==> src/rtl/input_event_reporter.sv <==
// ---------------------------------------------------------------------------
// input_event_reporter
//
// Synchronises and debounces NUM_INPUTS asynchronous inputs. Every debounced
// change is packed into one event word and queued in a small FIFO. A Wishbone
// classic master writes each queued word to EVENT_ADDR, one word per
// transaction.
//
// Event word layout (DATA_WIDTH bits):
//   [NUM_INPUTS-1:0]             new debounced levels
//   [2*NUM_INPUTS-1:NUM_INPUTS]  mask of the channels that changed
//   [DATA_WIDTH-1]               overflow flag at the moment the word is popped
//   all other bits               0
//
// Optional feature: define INPUT_EVENT_REPORTER_WB_TIMEOUT_EN to abandon a
// write after TIMEOUT_CYCLES cycles without ack_i. Without the macro the bus
// waits for ack_i indefinitely and timeout_o is tied low.
//
// Ports:
//   clk_i       system clock
//   rst_ni      asynchronous active-low reset
//   inputs_i    raw asynchronous buttons/switches
//   stable_o    debounced input levels
//   cyc_o/stb_o Wishbone cycle/strobe
//   we_o        write enable (1 during transactions)
//   adr_o       EVENT_ADDR during transactions, else 0
//   dat_o       event word during transactions, else 0
//   sel_o       all ones during transactions, else 0
//   ack_i       Wishbone acknowledge
//   overflow_o  sticky: an event was dropped since the last delivered word
//   timeout_o   one-cycle pulse on ack timeout
// ---------------------------------------------------------------------------
module input_event_reporter #(
   parameter int                    NUM_INPUTS      = 8,
   parameter int                    DEBOUNCE_PERIOD = 5,
   parameter int                    FIFO_DEPTH      = 4,
   parameter int                    DATA_WIDTH      = 32,
   parameter int                    ADDR_WIDTH      = 32,
   parameter logic [ADDR_WIDTH-1:0] EVENT_ADDR      = '0,
   parameter int                    TIMEOUT_CYCLES  = 64
) (
   input  logic                    clk_i,
   input  logic                    rst_ni,
   input  logic [NUM_INPUTS-1:0]   inputs_i,
   output logic [NUM_INPUTS-1:0]   stable_o,
   output logic                    cyc_o,
   output logic                    stb_o,
   output logic                    we_o,
   output logic [ADDR_WIDTH-1:0]   adr_o,
   output logic [DATA_WIDTH-1:0]   dat_o,
   output logic [DATA_WIDTH/8-1:0] sel_o,
   input  logic                    ack_i,
   output logic                    overflow_o,
   output logic                    timeout_o
);

   localparam int CW = $clog2(DEBOUNCE_PERIOD + 1);
   localparam int EW = 2 * NUM_INPUTS;
   localparam int AW = $clog2(FIFO_DEPTH);
   localparam logic [CW-1:0] CNT_LAST = CW'(DEBOUNCE_PERIOD - 1);

   typedef enum logic {IDLE, BUSY} state_e;

   // ---------------- synchroniser + debounce ----------------
   logic [NUM_INPUTS-1:0] meta_q, sync_q, stable_q, stable_d, changed;
   logic [CW-1:0]         cnt_q [NUM_INPUTS];
   logic [CW-1:0]         cnt_d [NUM_INPUTS];

   // NOTE: every variable gets a default at the top of always_comb, so no
   // path can leave it unassigned and infer a latch.
   always_comb begin
      stable_d = stable_q;
      for (int i = 0; i < NUM_INPUTS; i++) begin
         cnt_d[i] = '0;
         if (sync_q[i] != stable_q[i]) begin
            if (cnt_q[i] == CNT_LAST) stable_d[i] = sync_q[i];
            else                      cnt_d[i]    = cnt_q[i] + CW'(1);
         end
      end
   end

   assign changed = stable_d ^ stable_q;

   // NOTE: state registers use non-blocking assignments so every flop samples
   // the pre-edge value of every other flop.
   always_ff @(posedge clk_i or negedge rst_ni) begin
      if (!rst_ni) begin
         meta_q   <= '0;
         sync_q   <= '0;
         stable_q <= '0;
         for (int i = 0; i < NUM_INPUTS; i++) cnt_q[i] <= '0;
      end else begin
         meta_q   <= inputs_i;
         sync_q   <= meta_q;
         stable_q <= stable_d;
         cnt_q    <= cnt_d;
      end
   end

   assign stable_o = stable_q;

   // ---------------- event FIFO ----------------
   logic [EW-1:0] mem_q [FIFO_DEPTH];
   logic [AW:0]   wr_ptr_q, rd_ptr_q;
   logic          empty, full, push_req, do_push, drop, pop;
   logic          ack_take, tmo_fire, overflow_q;
   state_e        state_q;

   assign empty    = (wr_ptr_q == rd_ptr_q);
   assign full     = (wr_ptr_q[AW] != rd_ptr_q[AW]) &&
                     (wr_ptr_q[AW-1:0] == rd_ptr_q[AW-1:0]);
   assign push_req = |changed;
   assign ack_take = (state_q == BUSY) && ack_i;
   assign pop      = ack_take || tmo_fire;
   // A pop in the same cycle frees the head slot, so a full FIFO can still
   // accept the new word.
   assign do_push  = push_req && (!full || pop);
   assign drop     = push_req && full && !pop;

   // NOTE: the storage array has no reset; only the pointers define which
   // entries are valid.
   always_ff @(posedge clk_i) begin
      if (do_push) mem_q[wr_ptr_q[AW-1:0]] <= {changed, stable_d};
   end

   always_ff @(posedge clk_i or negedge rst_ni) begin
      if (!rst_ni) begin
         wr_ptr_q   <= '0;
         rd_ptr_q   <= '0;
         overflow_q <= 1'b0;
      end else begin
         if (do_push) wr_ptr_q <= wr_ptr_q + 1'b1;
         if (pop)     rd_ptr_q <= rd_ptr_q + 1'b1;
         // Set wins over clear so a drop coinciding with the clearing ack
         // is still reported.
         if (drop || tmo_fire)          overflow_q <= 1'b1;
         else if (ack_take && overflow_q) overflow_q <= 1'b0;
      end
   end

   assign overflow_o = overflow_q;

   // ---------------- Wishbone controller ----------------
   logic          cyc_q;
   logic [EW-1:0] dat_q;

`ifdef INPUT_EVENT_REPORTER_WB_TIMEOUT_EN
   localparam int TW = $clog2(TIMEOUT_CYCLES + 1);
   localparam logic [TW-1:0] TMO_LAST = TW'(TIMEOUT_CYCLES - 1);
   logic [TW-1:0] tmo_cnt_q;
   logic          timeout_q;

   assign tmo_fire  = (state_q == BUSY) && !ack_i && (tmo_cnt_q == TMO_LAST);
   assign timeout_o = timeout_q;

   always_ff @(posedge clk_i or negedge rst_ni) begin
      if (!rst_ni) begin
         tmo_cnt_q <= '0;
         timeout_q <= 1'b0;
      end else begin
         timeout_q <= tmo_fire;
         if (state_q == BUSY && !pop) tmo_cnt_q <= tmo_cnt_q + TW'(1);
         else                         tmo_cnt_q <= '0;
      end
   end
`else
   assign tmo_fire  = 1'b0;
   assign timeout_o = 1'b0;
`endif

   always_ff @(posedge clk_i or negedge rst_ni) begin
      if (!rst_ni) begin
         state_q <= IDLE;
         cyc_q   <= 1'b0;
         dat_q   <= '0;
      end else begin
         case (state_q)
            IDLE: begin
               // The head stays in the FIFO until acknowledged; popping only
               // on ack keeps the word's slot counted while it is on the bus.
               if (!empty) begin
                  dat_q   <= mem_q[rd_ptr_q[AW-1:0]];
                  cyc_q   <= 1'b1;
                  state_q <= BUSY;
               end
            end
            BUSY: begin
               if (pop) begin
                  dat_q   <= '0;
                  cyc_q   <= 1'b0;
                  state_q <= IDLE;
               end
            end
            default: state_q <= IDLE;
         endcase
      end
   end

   assign cyc_o = cyc_q;
   assign stb_o = cyc_q;
   assign we_o  = cyc_q;
   assign adr_o = cyc_q ? EVENT_ADDR : '0;
   assign sel_o = {(DATA_WIDTH/8){cyc_q}};

   // The overflow bit reflects the sticky flag at the instant the word is
   // acknowledged, so drops that happen while this word waits for its ack
   // are still reported by it.
   always_comb begin
      dat_o                 = '0;
      dat_o[EW-1:0]         = dat_q;
      dat_o[DATA_WIDTH-1]   = cyc_q && overflow_q;
   end

endmodule

==> config.mk <==
export PLATFORM = asap7
export DESIGN_NAME = input_event_reporter
export DESIGN_NICKNAME = d
export VERILOG_FILES = /design/src/rtl/input_event_reporter.sv
export SDC_FILE = /design/constraint.sdc
export NUM_CORES = 1
export LEC_CHECK = 0
export ABC_AREA = 1
export BUFFER_PORTS_ARGS = -buffer_cell BUFx3_ASAP7_75t_R
export CORE_UTILIZATION = 45
export CORNER = TC
export CTS_CLUSTER_DIAMETER = 8
export CTS_CLUSTER_SIZE = 8
export DETAILED_ROUTE_END_ITERATION = 12
export HOLD_SLACK_MARGIN = 2.0
export PLACE_DENSITY = 0.67
export REMOVE_ABC_BUFFERS = 1
export SETUP_SLACK_MARGIN = 10.0
export SYNTH_ARGS = -nofsm -noshare
export SYNTH_HDL_FRONTEND = slang
export SYNTH_SLANG_ARGS = --single-unit
export TNS_END_PERCENT = 1
==> constraint.sdc <==
# times in ps, capacitances in fF
create_clock -name clk_i -period 870 [get_ports clk_i]
set_clock_uncertainty 5 [all_clocks]
set_input_delay 43.5 -clock clk_i [delete_from_list [all_inputs] [get_ports clk_i]]
set_output_delay 43.5 -clock clk_i [all_outputs]
set_load 5 [all_outputs]
### After elaboration in Yosys (flattened, before gate mapping)

Memories as Yosys holds them, arrays and structs flattened.
Cells that the tools add are included.

* register bits after elaboration: 73
* bits in writable memories: 64
* bits of input ports: 11
* output and inout bits: 81
* logic and storage cells: 109
* memories kept: 1

* add/sub/neg operators: 10
* eq/ne operators: 21
* multiplexer cells: 45
* bitwise operators: 2
* reduce and logical (&&, ||, !) cells: 13

Memories
* mem_q: words 4, width 16, read ports 1, clocked after memory_dff 0, write ports 1, line 103 `logic [EW-1:0] mem_q [FIFO_DEPTH];`

Operators by type and width (count)
* $mux W3: 16
* $mux W16: 2
* $pmux W16 S2: 1
* $add A3 B1 Y3 const B: 10
* $eq A3 B3 Y1 const B: 8
* $mux W1: 24
* $ne A1 B1 Y1: 9
* $reduce_or A8 Y1: 1
* $xor A8 B8 Y8: 1
* $logic_and A1 B1 Y1: 7
* $ne A2 B2 Y1 const B: 2
* $pmux W1 S2: 2
* $eq A3 B3 Y1: 1
* $eq A2 B2 Y1: 1
* $logic_not A1 Y1: 2
* $reduce_and A2 Y1: 1
* $reduce_bool A2 Y1: 1
* $logic_or A1 B1 Y1: 1
* $not A1 Y1: 1

### Longest topological paths before layout

Gate-level depths: netlist of the first run.

* depth in word-level cells: 8
* mapped depth: 11
* gate-level depth less buffers: 8

### Worst setup path before layout of the first run

OpenSTA, ideal clock, no wires.

* kind: register to register
* from: reg cnt_q[21] (netlist bit)
* to: mem mem_q[3][0] (netlist bit)
* setup time: 20.6 ps
* arrival time: 277.1 ps
* required time: 844.4 ps
* setup slack: 567.3 ps
* cell stages (with the launch flop): 10
* buffers on the path: 2
* period minus slack after synthesis: 302.7 ps
* cell sequence: DFFASRHQNx1 -> NAND3x2 -> NOR2x2 -> NOR2x1 -> NAND2x1 -> OAI21x1 -> BUFx6f -> BUFx12f -> OAI21x1 -> NAND2x2

* cells in the longest elaborated chain, start to end: 8

Ends and longest elaborated chain
* from (decl): line 66 `logic [CW-1:0] cnt_q [NUM_INPUTS];`
* from (signal assigned): line 96 `cnt_q <= cnt_d;`
* $eq A3 B3 Y1 *: line 76 `if (cnt_q[i] == CNT_LAST) stable_d[i] = sync_q[i];`
* $mux W1 *: line 76
* $mux W1 *: line 75 `if (sync_q[i] != stable_q[i]) begin`
* $xor A8 B8 Y8: line 82 `assign changed = stable_d ^ stable_q;`
* $reduce_or A8 Y1: line 112 `assign push_req = |changed;`
* $logic_and A1 B1 Y1: line 117 `assign do_push = push_req && (!full || pop);`
* $mux W1: line 123 `if (do_push) mem_q[wr_ptr_q[AW-1:0]] <= {changed, stable_d};`
* $mux W1 (not written as such): line 123
* to (decl): line 103

Every way passes the cells marked *; elsewhere a longest branch is shown, timed or not.

### Final worst setup path of the first run

* from: reg rd_ptr_q[1]
* to: mem mem_q[2][12] (netlist bit)

* cells in the longest elaborated chain, start to end: 7

Ends and longest elaborated chain
* from (decl): line 104 `logic [AW:0] wr_ptr_q, rd_ptr_q;`
* from (signal assigned): line 133 `if (pop) rd_ptr_q <= rd_ptr_q + 1'b1;`
* $eq A2 B2 Y1: line 111 `(wr_ptr_q[AW-1:0] == rd_ptr_q[AW-1:0]);`
* $logic_and A1 B1 Y1: line 110 `assign full = (wr_ptr_q[AW] != rd_ptr_q[AW]) &&`
* $logic_not A1 Y1: line 117
* $logic_or A1 B1 Y1: line 117
* $logic_and A1 B1 Y1: line 117
* $mux W1: line 123
* $mux W1 (not written as such): line 123

Every way passes these cells.

==> results of run 1 <==
-- metrics by stage --
stage | util | std cells | area [µm²] | hold slack (ps)
after floorplan | - | 812 | 113 | 17.3
after global placement | 0.472 | 978 | 121 | 41.8
after detailed placement | 0.472 | 978 | 121 | 42.3
after CTS | 0.501 | 1043 | 128 | 2.11
after global routing | 0.502 | 1046 | 129 | 9.70
final | 0.502 | 1046 | 129 | 7.10
-- cells by family (layout without fill, tap and decap cells) --
group / Yosys count / after routing / share of synthesized area
compound gates: 178 / 178 / 0.161
xor+xnor: 31 / 31 / 0.0428
buf+inv: 218 / 234 / 0.125
flops: 137 / 137 / 0.394
other cells: 2 / 121 / 0.000744
simple gates: 227 / 227 / 0.277
-- how the worst max path moves through the flow --
stage,start,end,cells past startpoint
global placement,rd_ptr_q[1]$_DFFE_PN0P_,mem_q[2][12]$_DFFE_PP_,8
global route,cnt_q[0]$_DFF_PN0_,mem_q[2][12]$_DFFE_PP_,8
detailed placement,rd_ptr_q[1]$_DFFE_PN0P_,mem_q[2][15]$_DFFE_PP_,8
CTS,rd_ptr_q[1]$_DFFE_PN0P_,mem_q[1][7]$_DFFE_PP_,8
floorplan,rd_ptr_q[0]$_DFFE_PN0P_,wr_ptr_q[1]$_DFFE_PN0P_,6
finish,rd_ptr_q[1]$_DFFE_PN0P_,mem_q[2][12]$_DFFE_PP_,8
-- cells in the final DEF (no fill, tap or decap) --
cell type / instances
DFFASRHQNx1: 73
AND3x1: 8
NOR2x1: 24
AO22x1: 16
NAND2x2: 60
XOR2x2: 20
AND2x2: 9
TIEHIx1: 73
NAND2x1: 42
INVx1: 108
DFFHQNx1: 64
OA21x2: 1
OAI22x1: 1
TIELOx1: 48
INVx4: 6
INVx2: 10
AND3x2: 1
NAND3x2: 25
XNOR2x1: 2
XNOR2x2: 7
INVx3: 4
BUFx4: 1
OA31x2: 1
BUFx3: 48
XOR2x1: 2
NAND3x1: 47
AOI21x1: 1
BUFx10: 18
INVx6: 1
OA211x2: 8
NOR2x2: 11
AO21x1: 75
BUFx2: 36
OAI21x1: 75
INVx5: 2
-- power by group --
part,internal [µW],switching (µW),total (µW)
Sequential,264,57.8,322
Clock,96.9,81.9,179
Combinational,178,357,536
Total,539,497,1040
-- flip-flops by register name, summed over array words and instances (netlist names), 3 cells and up --
name	count
stable_o	8
sync_q	8
meta_q	8
mem_q	64
cnt_q	24
wr_ptr_q	3
dat_q	16
rd_ptr_q	3
-- routing by layer --
layer	routed length (µm)	share of wire
M2	755	0.39
M3	990	0.51
M4	105	0.054
M5	75	0.039
M6	0	0
M7	0	0
-- critical path, cell delays in order (launching register included) --
cell	delay [ps]
DFFASRHQNx1	125
XOR2x1	50
NOR2x1	15
AND3x2	34
INVx1	13
OAI21x1	44
BUFx3	111
OAI21x1	32
NAND2x2	19
-- cell type report --
| class | instances | share of cell area |
|---|---|---|
| inverters | 118 | 0.0413 |
| tie cells | 121 | 0.0412 |
| well taps | 118 | 0.0268 |
| repair buffers | 84 | 0.0531 |
| clock buffers | 19 | 0.0294 |
| clock inverters | 13 | 0.00884 |
| flip-flops and latches | 137 | 0.360 |
| multi-input cells | 436 | 0.439 |
==> reports/metrics.cfg, run 1 <==
[cells_and_area]
antennaDiodeCount = 0
register_area_um2 = 46.3
fill_cells = 1340
syn_to_final_growth_pct = 9.36
multiInputGateArea_um2 = 56.5
drive_gt1_frac = 0.290
final_nets = 926

[routing]
vias = 6612
wl_per_cell_um = 1.84
drc = 0
drtIter0Drc = 96
wirelength_mm = 1.93
viasPerCell = 6.32
firstDrtPassIters = 3
ant_nets = 0

[worst_hold_path]
hold_path.class = input port to async pin

[floorplan]
initial_core_util = 0.459
fp-row-count = 59
die_x_um = 18.2
dieArea_um2 = 330
io_pins = 92
core_area_um2 = 256
die_y_um = 18.2

[timing]
setup_viol = 0
fin_ws_ps = 384
fin_crit_sh = 0.558
final_hold_viol_count = 0
fmaxAchievable_mhz = 2060
finalCriticalPeriod_ps = 486
relSlewSlack = 0.250
slew_viol_final = 0
rsz0062_at_grt = false
worst_pin_slew_ps = 240
fin_tns_setup_ps = 0

[clocking]
hold_buffers = 33
cts_setup_buffers = 0
clockBufferDepth = 2
ctsHtreeMaxLevel = 4
clkTransAtPathRegs_ps = 15
cts_root_buffer = BUFx4
cts_tree = built
cts_resized = 0
clock_sinks = 137
cts_made_buffers = 17
clock_latency_ps = 85

[critical_path]
required_ps = 933
r2r-start = rd_ptr_q[1]$_DFFE_PN0P_
r2r_cells = 8
setup.worst_path.class = flip-flop to flip-flop
reg2reg_slack_ps = 384
worstPathArrival_ps = 549
worst_setup_path_start_kind = flip-flop
end_kind = flip-flop
path_max_fanout = 48
r2r_end = mem_q[2][12]$_DFFE_PP_

[yosys]
synth_cells = 793
ys.warnings.count = 1
synth.ff_latch_count = 137
synthesis.area_um2 = 118
ys_types = 32
synth_top_cell_by_area = DFFASRHQNx1
synth_top_flop_cell = DFFASRHQNx1
synth-seq-area-share = 0.394
synth_top_area_frac = 0.235
yosys-top-cells-count = INVx1 (108), BUFx2 (79), AO21x1 (75), OAI21x1 (75), DFFASRHQNx1 (73)
synth.most_common_cell = INVx1
netlist_top_cells_area = DFFASRHQNx1 (24%), DFFHQNx1 (16%), NAND2x2 (7.4%)
synth.avg_cell_area_um2 = 0.148
async_flop_share = 0.533

[placed_design]
place_hpwl_mm = 1.23
pre_cts_slack_ps = 390
gp_congestion = 0.534
numPortBuffers = 43

[grt]
track_usage = 0.0747
grt_pass1_vias = 6378
top_usage_layer = M2
m4_usage = 0.0200
m2_usage = 0.167
grt_first_pass_wirelength_mm = 3.11
grt_use_m3 = 0.153
grt_overflow = 0
grt_max_degree = 49

[run_status]
run_status = completed

[power_and_ir_drop]
powerDensity_nw_per_um2 = 8050
totalPowerFinal_uw = 1040
p_leak_uw = 0.0928
peakVddDrop_mv = 2.64

[job]
drv_cap = 0

No activity file was read; power rests on OpenSTA's default activity.
==> run 2: changes to the inputs <==
- PLACE_DENSITY: 0.67 -> 0.7
- clock period: 870 -> 430 ps (I/O delays scaled with it)
==> reports/metrics.cfg, run 2 (synthesis gave the netlist of run 1 again) <==
[run_status]
run_status = completed

[cells_and_area]
layout_common_cells = INVx1 (108), AO21x1 (75), OAI21x1 (75)
final_cell_count_no_fill = 1073
final_nets = 953
antennaDiodeCount = 0
largest_register_ff_count = 64
fill_cells = 1290
syn_to_final_growth_pct = 11.7
design_area_um2 = 131
layout_commonest_cell = INVx1
drive_gt1_frac = 0.310

[floorplan]
io_pins = 92
dieArea_um2 = 330
die_y_um = 18.2
die_x_um = 18.2
fp-row-count = 59
core_area_um2 = 256
initial_core_util = 0.459

[power_and_ir_drop]
peakVddDrop_mv = 6.59
p_leak_uw = 0.0962
powerDensity_nw_per_um2 = 16200
totalPowerFinal_uw = 2130

[routing]
drtIter0Drc = 125
vias = 6715
drc = 0
wirelength_mm = 1.96
ant_nets = 0
wl_per_cell_um = 1.83
viasPerCell = 6.26
firstDrtPassIters = 3

[timing]
worst_pin_slew_ps = 137
hold-worst-slack_ps = 5.62
final_hold_viol_count = 0
fin_ws_ps = 91.1
slew_viol_final = 0
relSlewSlack = 0.573
rsz0062_at_grt = false
setup_viol = 0
fmaxAchievable_mhz = 2950
finalCriticalPeriod_ps = 339
fin_crit_sh = 0.788

[placed_design]
gp_congestion = 0.533
numPortBuffers = 43
pre_cts_slack_ps = 92.7
dp.cells = 992
place_hpwl_mm = 1.32
placed_area_um2 = 123

[clocking]
clock_latency_ps = 85
cts_root_buffer = BUFx4
clock_sinks = 137
clockBufferDepth = 2
cts_made_buffers = 17
ctsHtreeMaxLevel = 4
cts_tree = built
clkTransAtPathRegs_ps = 16

[critical_path]
setup.worst_path.class = flip-flop to flip-flop
required_ps = 502
worst_setup_path_start_kind = flip-flop
path_max_fanout = 40
worstPathArrival_ps = 411
end_kind = flip-flop

[grt]
grt_max_degree = 48
grt_pass1_vias = 6380
track_usage = 0.0758
grt_first_pass_wirelength_mm = 3.17
grt_overflow = 0

[worst_hold_path]
hold_path.class = input port to flip-flop

[job]
drv_cap = 0

-- run 2: cell types whose count changed in the layout (fill, tap and decap cells not counted), sizes merged --
| cell | previous run | this run |
|---|---|---|
| CKINVDC | 0 | 1 |
| BUF | 103 | 131 |
| INV | 131 | 129 |
-- run 2: power breakdown --
part,switching (µW),internal [µW]
clock,164,195
sequential,107,534
combinational,743,390
-- run 2: worst max-delay path: stages, from the launching register on --
cell and delay (ps):
DFFASRHQNx1 91, XOR2x1 43, NOR2x1 14, AND3x2 35
AOI21x1 17, BUFx6f 51, NAND3x1 44, NAND2x2 11
-- run 2: per-layer routing --
metal  track usage  vias to the layer above  routed length (µm)
M3           0.158                      315                1010
M2           0.168                     3724                 717
M7               0                        -                   0
M6               0                        0                   0
M5          0.0172                        0                  54
M4          0.0276                       71                 182
M1               -                     2605                   -
-- run 2: per-stage QoR --
stage | TNS, ps | util
finish | 0 | 0.512
global route | 0 | 0.512
CTS | 0 | 0.512
detailed placement | 0 | 0.478
global placement | 0 | 0.478
floorplan | -22481 | -
-- run 2: final timing paths --
| kind | start | end | slack (ps) | cells past startpoint |
|---|---|---|---|---|
| setup / recovery | wr_ptr_q[1]$_DFFE_PN0P_ | mem_q[0][13]$_DFFE_PP_ | 91 | 7 |
| hold / removal | ack_i | state_q$_DFF_PN0_ | 6 | 5 |
| setup reg to reg | wr_ptr_q[1]$_DFFE_PN0P_ | mem_q[0][13]$_DFFE_PP_ | 91 | 7 |
| hold reg to reg | meta_q[3]$_DFF_PN0_ | sync_q[3]$_DFF_PN0_ | 38 | 1 |
| max in group asynchronous | rst_ni | dat_q[0]$_DFFE_PN0P_ | 339 | 7 |
| min in group asynchronous | rst_ni | sync_q[0]$_DFF_PN0_ | 8 | 6 |
-- run 2: cell type report --
type	instances	area, µm²	area share
Clock buffer	20	3.79	0.0289
Clock inverter	12	1.33	0.0101
Inverter	118	5.31	0.0404
Multi-Input combinational cell	436	56.5	0.430
Sequential cell	137	46.3	0.353
Tap cell	118	3.44	0.0262
Tie cell	121	5.29	0.0403
Timing Repair Buffer	111	9.33	0.0711
-- run 2: repair_timing --
item / 4_1_cts / 5_1_grt
hold buffers: 49 / 0
hold endpoints to repair: 71 / 0
setup buffers: 0 / 0
==> run 3: changes to the inputs <==
- ABC_AREA: 1 -> 0
- PLACE_DENSITY: 0.7 -> 0.68
- clock period: 430 -> 324 ps (I/O delays scaled with it)
==> reports/metrics.cfg, run 3 <==
[cells_and_area]
drive_gt1_frac = 0.377
layout_commonest_cell = INVx1
final_nets = 890
register_area_um2 = 46.3
fill_cells = 1058
antennaDiodeCount = 0
multiInputGateArea_um2 = 39.0
syn_to_final_growth_pct = 18.9
layout_common_cells = INVx1 (92), NAND2x1 (83), OA21x2 (80)
final_cell_count_no_fill = 998
largest_register_ff_count = 64

[timing]
worst_pin_slew_ps = 208
fin_ws_ps = 14.0
final_hold_viol_count = 0
rsz0062_at_grt = true
setup_viol = 0
finalCriticalPeriod_ps = 310
fmaxAchievable_mhz = 3230
relSlewSlack = 0.351
slew_viol_final = 0
fin_crit_sh = 0.957
fin_tns_setup_ps = 0
hold-worst-slack_ps = 12.0

[clocking]
cts_root_buffer = BUFx4
cts_made_buffers = 17
clock_sinks = 137
clockBufferDepth = 2
ctsHtreeMaxLevel = 4
clock_latency_ps = 83
clkTransAtPathRegs_ps = 15
cts_tree = built

[critical_path]
end_kind = flip-flop
setup.worst_path.class = flip-flop to flip-flop
path_cells = XNOR2x2 -> OR4x1 -> AND5x2 -> AO21x2 -> BUFx6f -> XOR2x2
crit_family = XOR/XNOR gates
critical_path.slowest_cell = DFFASRHQNx1
reg2reg_slack_ps = 14
crit_buf_inv = 1
worstPathArrival_ps = 368
worst_setup_path_start_kind = flip-flop
path_max_fanout = 15
required_ps = 382
critPathMaxStageDelay_ps = 68

[floorplan]
dieArea_um2 = 276
io_pins = 92
initial_core_util = 0.461
die_y_um = 16.6
core_area_um2 = 209
die_x_um = 16.6
fp-row-count = 53

[yosys]
synth-seq-area-share = 0.482
async_flop_share = 0.533
synthXorXnorAreaFrac = 0.0603
synth.most_common_cell = INVx1
ys_types = 30
synth_simple_gate_area_frac = 0.140
synthesis.area_um2 = 96.2
netlist_top_cells_area = DFFASRHQNx1 (29%), DFFHQNx1 (19%), OA21x2 (8.5%)
ys.warnings.count = 1
synth_top_flop_cell = DFFASRHQNx1
synth_cells = 690
synth.ff_latch_count = 137
synth_top_cell_by_area = DFFASRHQNx1
yosys-top-cells-count = INVx1 (92), NAND2x1 (83), OA21x2 (80)
synth_compound_area_frac = 0.203
synth_comb_area_leader = compound AO/OA/AOI/OAI gates
synthAdderAreaFrac = 0
synth_top_area_frac = 0.288
synth.avg_cell_area_um2 = 0.139

[grt]
grt_first_pass_wirelength_mm = 2.69
grt_pass1_vias = 5940
track_usage = 0.0735
grt_overflow = 0
grt_max_degree = 67

[routing]
wl_m2_um = 648
wirelength_mm = 1.62
drtIter0Drc = 134
vias = 6074
dr_wl_m3_um = 798
route.m4.wl_um = 133
firstDrtPassIters = 3
wl_per_cell_um = 1.63
viasPerCell = 6.09
ant_nets = 0
drc = 0

[run_status]
run_status = completed

[power_and_ir_drop]
powerDensity_nw_per_um2 = 27000
peakVddDrop_mv = 8.49
p_leak_uw = 0.0839

[placed_design]
dp.cells = 908
gp_congestion = 0.563
pre_cts_slack_ps = -0.125
place_hpwl_mm = 1.14
numPortBuffers = 43

[worst_hold_path]
hold_path.class = input port to flip-flop

[job]
drv_cap = 0

-- run 3: path summary, 6_finish.rpt --
| check | endpoint | startpoint | cells after the start |
|---|---|---|---|
| setup / recovery | wr_ptr_q[2]$_DFFE_PN0P_ | sync_q[5]$_DFF_PN0_ | 6 |
| hold / removal | meta_q[2]$_DFF_PN0_ | inputs_i[2] | 6 |
| setup reg to reg | wr_ptr_q[2]$_DFFE_PN0P_ | sync_q[5]$_DFF_PN0_ | 6 |
| hold reg to reg | sync_q[4]$_DFF_PN0_ | meta_q[4]$_DFF_PN0_ | 1 |
| max in group asynchronous | cnt_q[7]$_DFF_PN0_ | rst_ni | 5 |
| min in group asynchronous | dat_q[9]$_DFFE_PN0P_ | rst_ni | 6 |
-- run 3: power breakdown --
part           switching [µW]  internal (µW)  total (µW)
registers                 178            864        1040
logic                     742            825        1570
clock network             184            295         479
total                    1100           1980        3090
-- run 3: cell families (layout without fill, tap and decap cells) --
| group | Yosys count | after routing |
|---|---|---|
| AO/OA/AOI/OAI | 190 | 190 |
| XOR/XNOR | 36 | 36 |
| buffers and inverters | 177 | 260 |
| flip-flops | 137 | 137 |
| other | 2 | 121 |
| AND/OR/NAND/NOR | 148 | 148 |
-- run 3: repair_timing --
item | in CTS | in global routing
setup buffers | 6 | 2
gates resized for setup | 3 | 1
pin swaps | 2 | 6
hold endpoints to repair | 54 | 0
setup endpoints to repair | 63 | 63
hold buffers | 50 | 0
-- run 3: area by class of cell --
class                           instances  share of cell area
Clock buffer                           31              0.0429
Multi-Input combinational cell        374               0.340
Inverter                               92              0.0352
Tap cell                              106              0.0270
Timing Repair Buffer                  136               0.103
Clock inverter                          1            0.000637
Sequential cell                       137               0.405
Tie cell                              121              0.0462
-- run 3: metrics by stage --
stage,utilization,cell area (µm²),power [µW]
6_report,0.548,114,3090
3_5_place_dp,0.503,105,2600
4_1_cts,0.548,114,3100
2_1_floorplan,-,94.4,2310
3_3_place_gp,0.503,105,2580
5_1_grt,0.548,114,3200
-- run 3: routing by layer --
layer,part of all wire,global-route usage,vias to the layer above
M1,-,-,2417
M2,0.40,0.162,3318
M3,0.49,0.149,289
M4,0.082,0.0259,50
M5,0.027,0.0226,0
M6,0,0,0
M7,0,0,-
-- run 3: worst min-delay path, cell delays in order --
cell and delay [ps]:
BUFx2 15, BUFx2 17, BUFx2 17, BUFx3 16, BUFx2 17, BUFx2 17
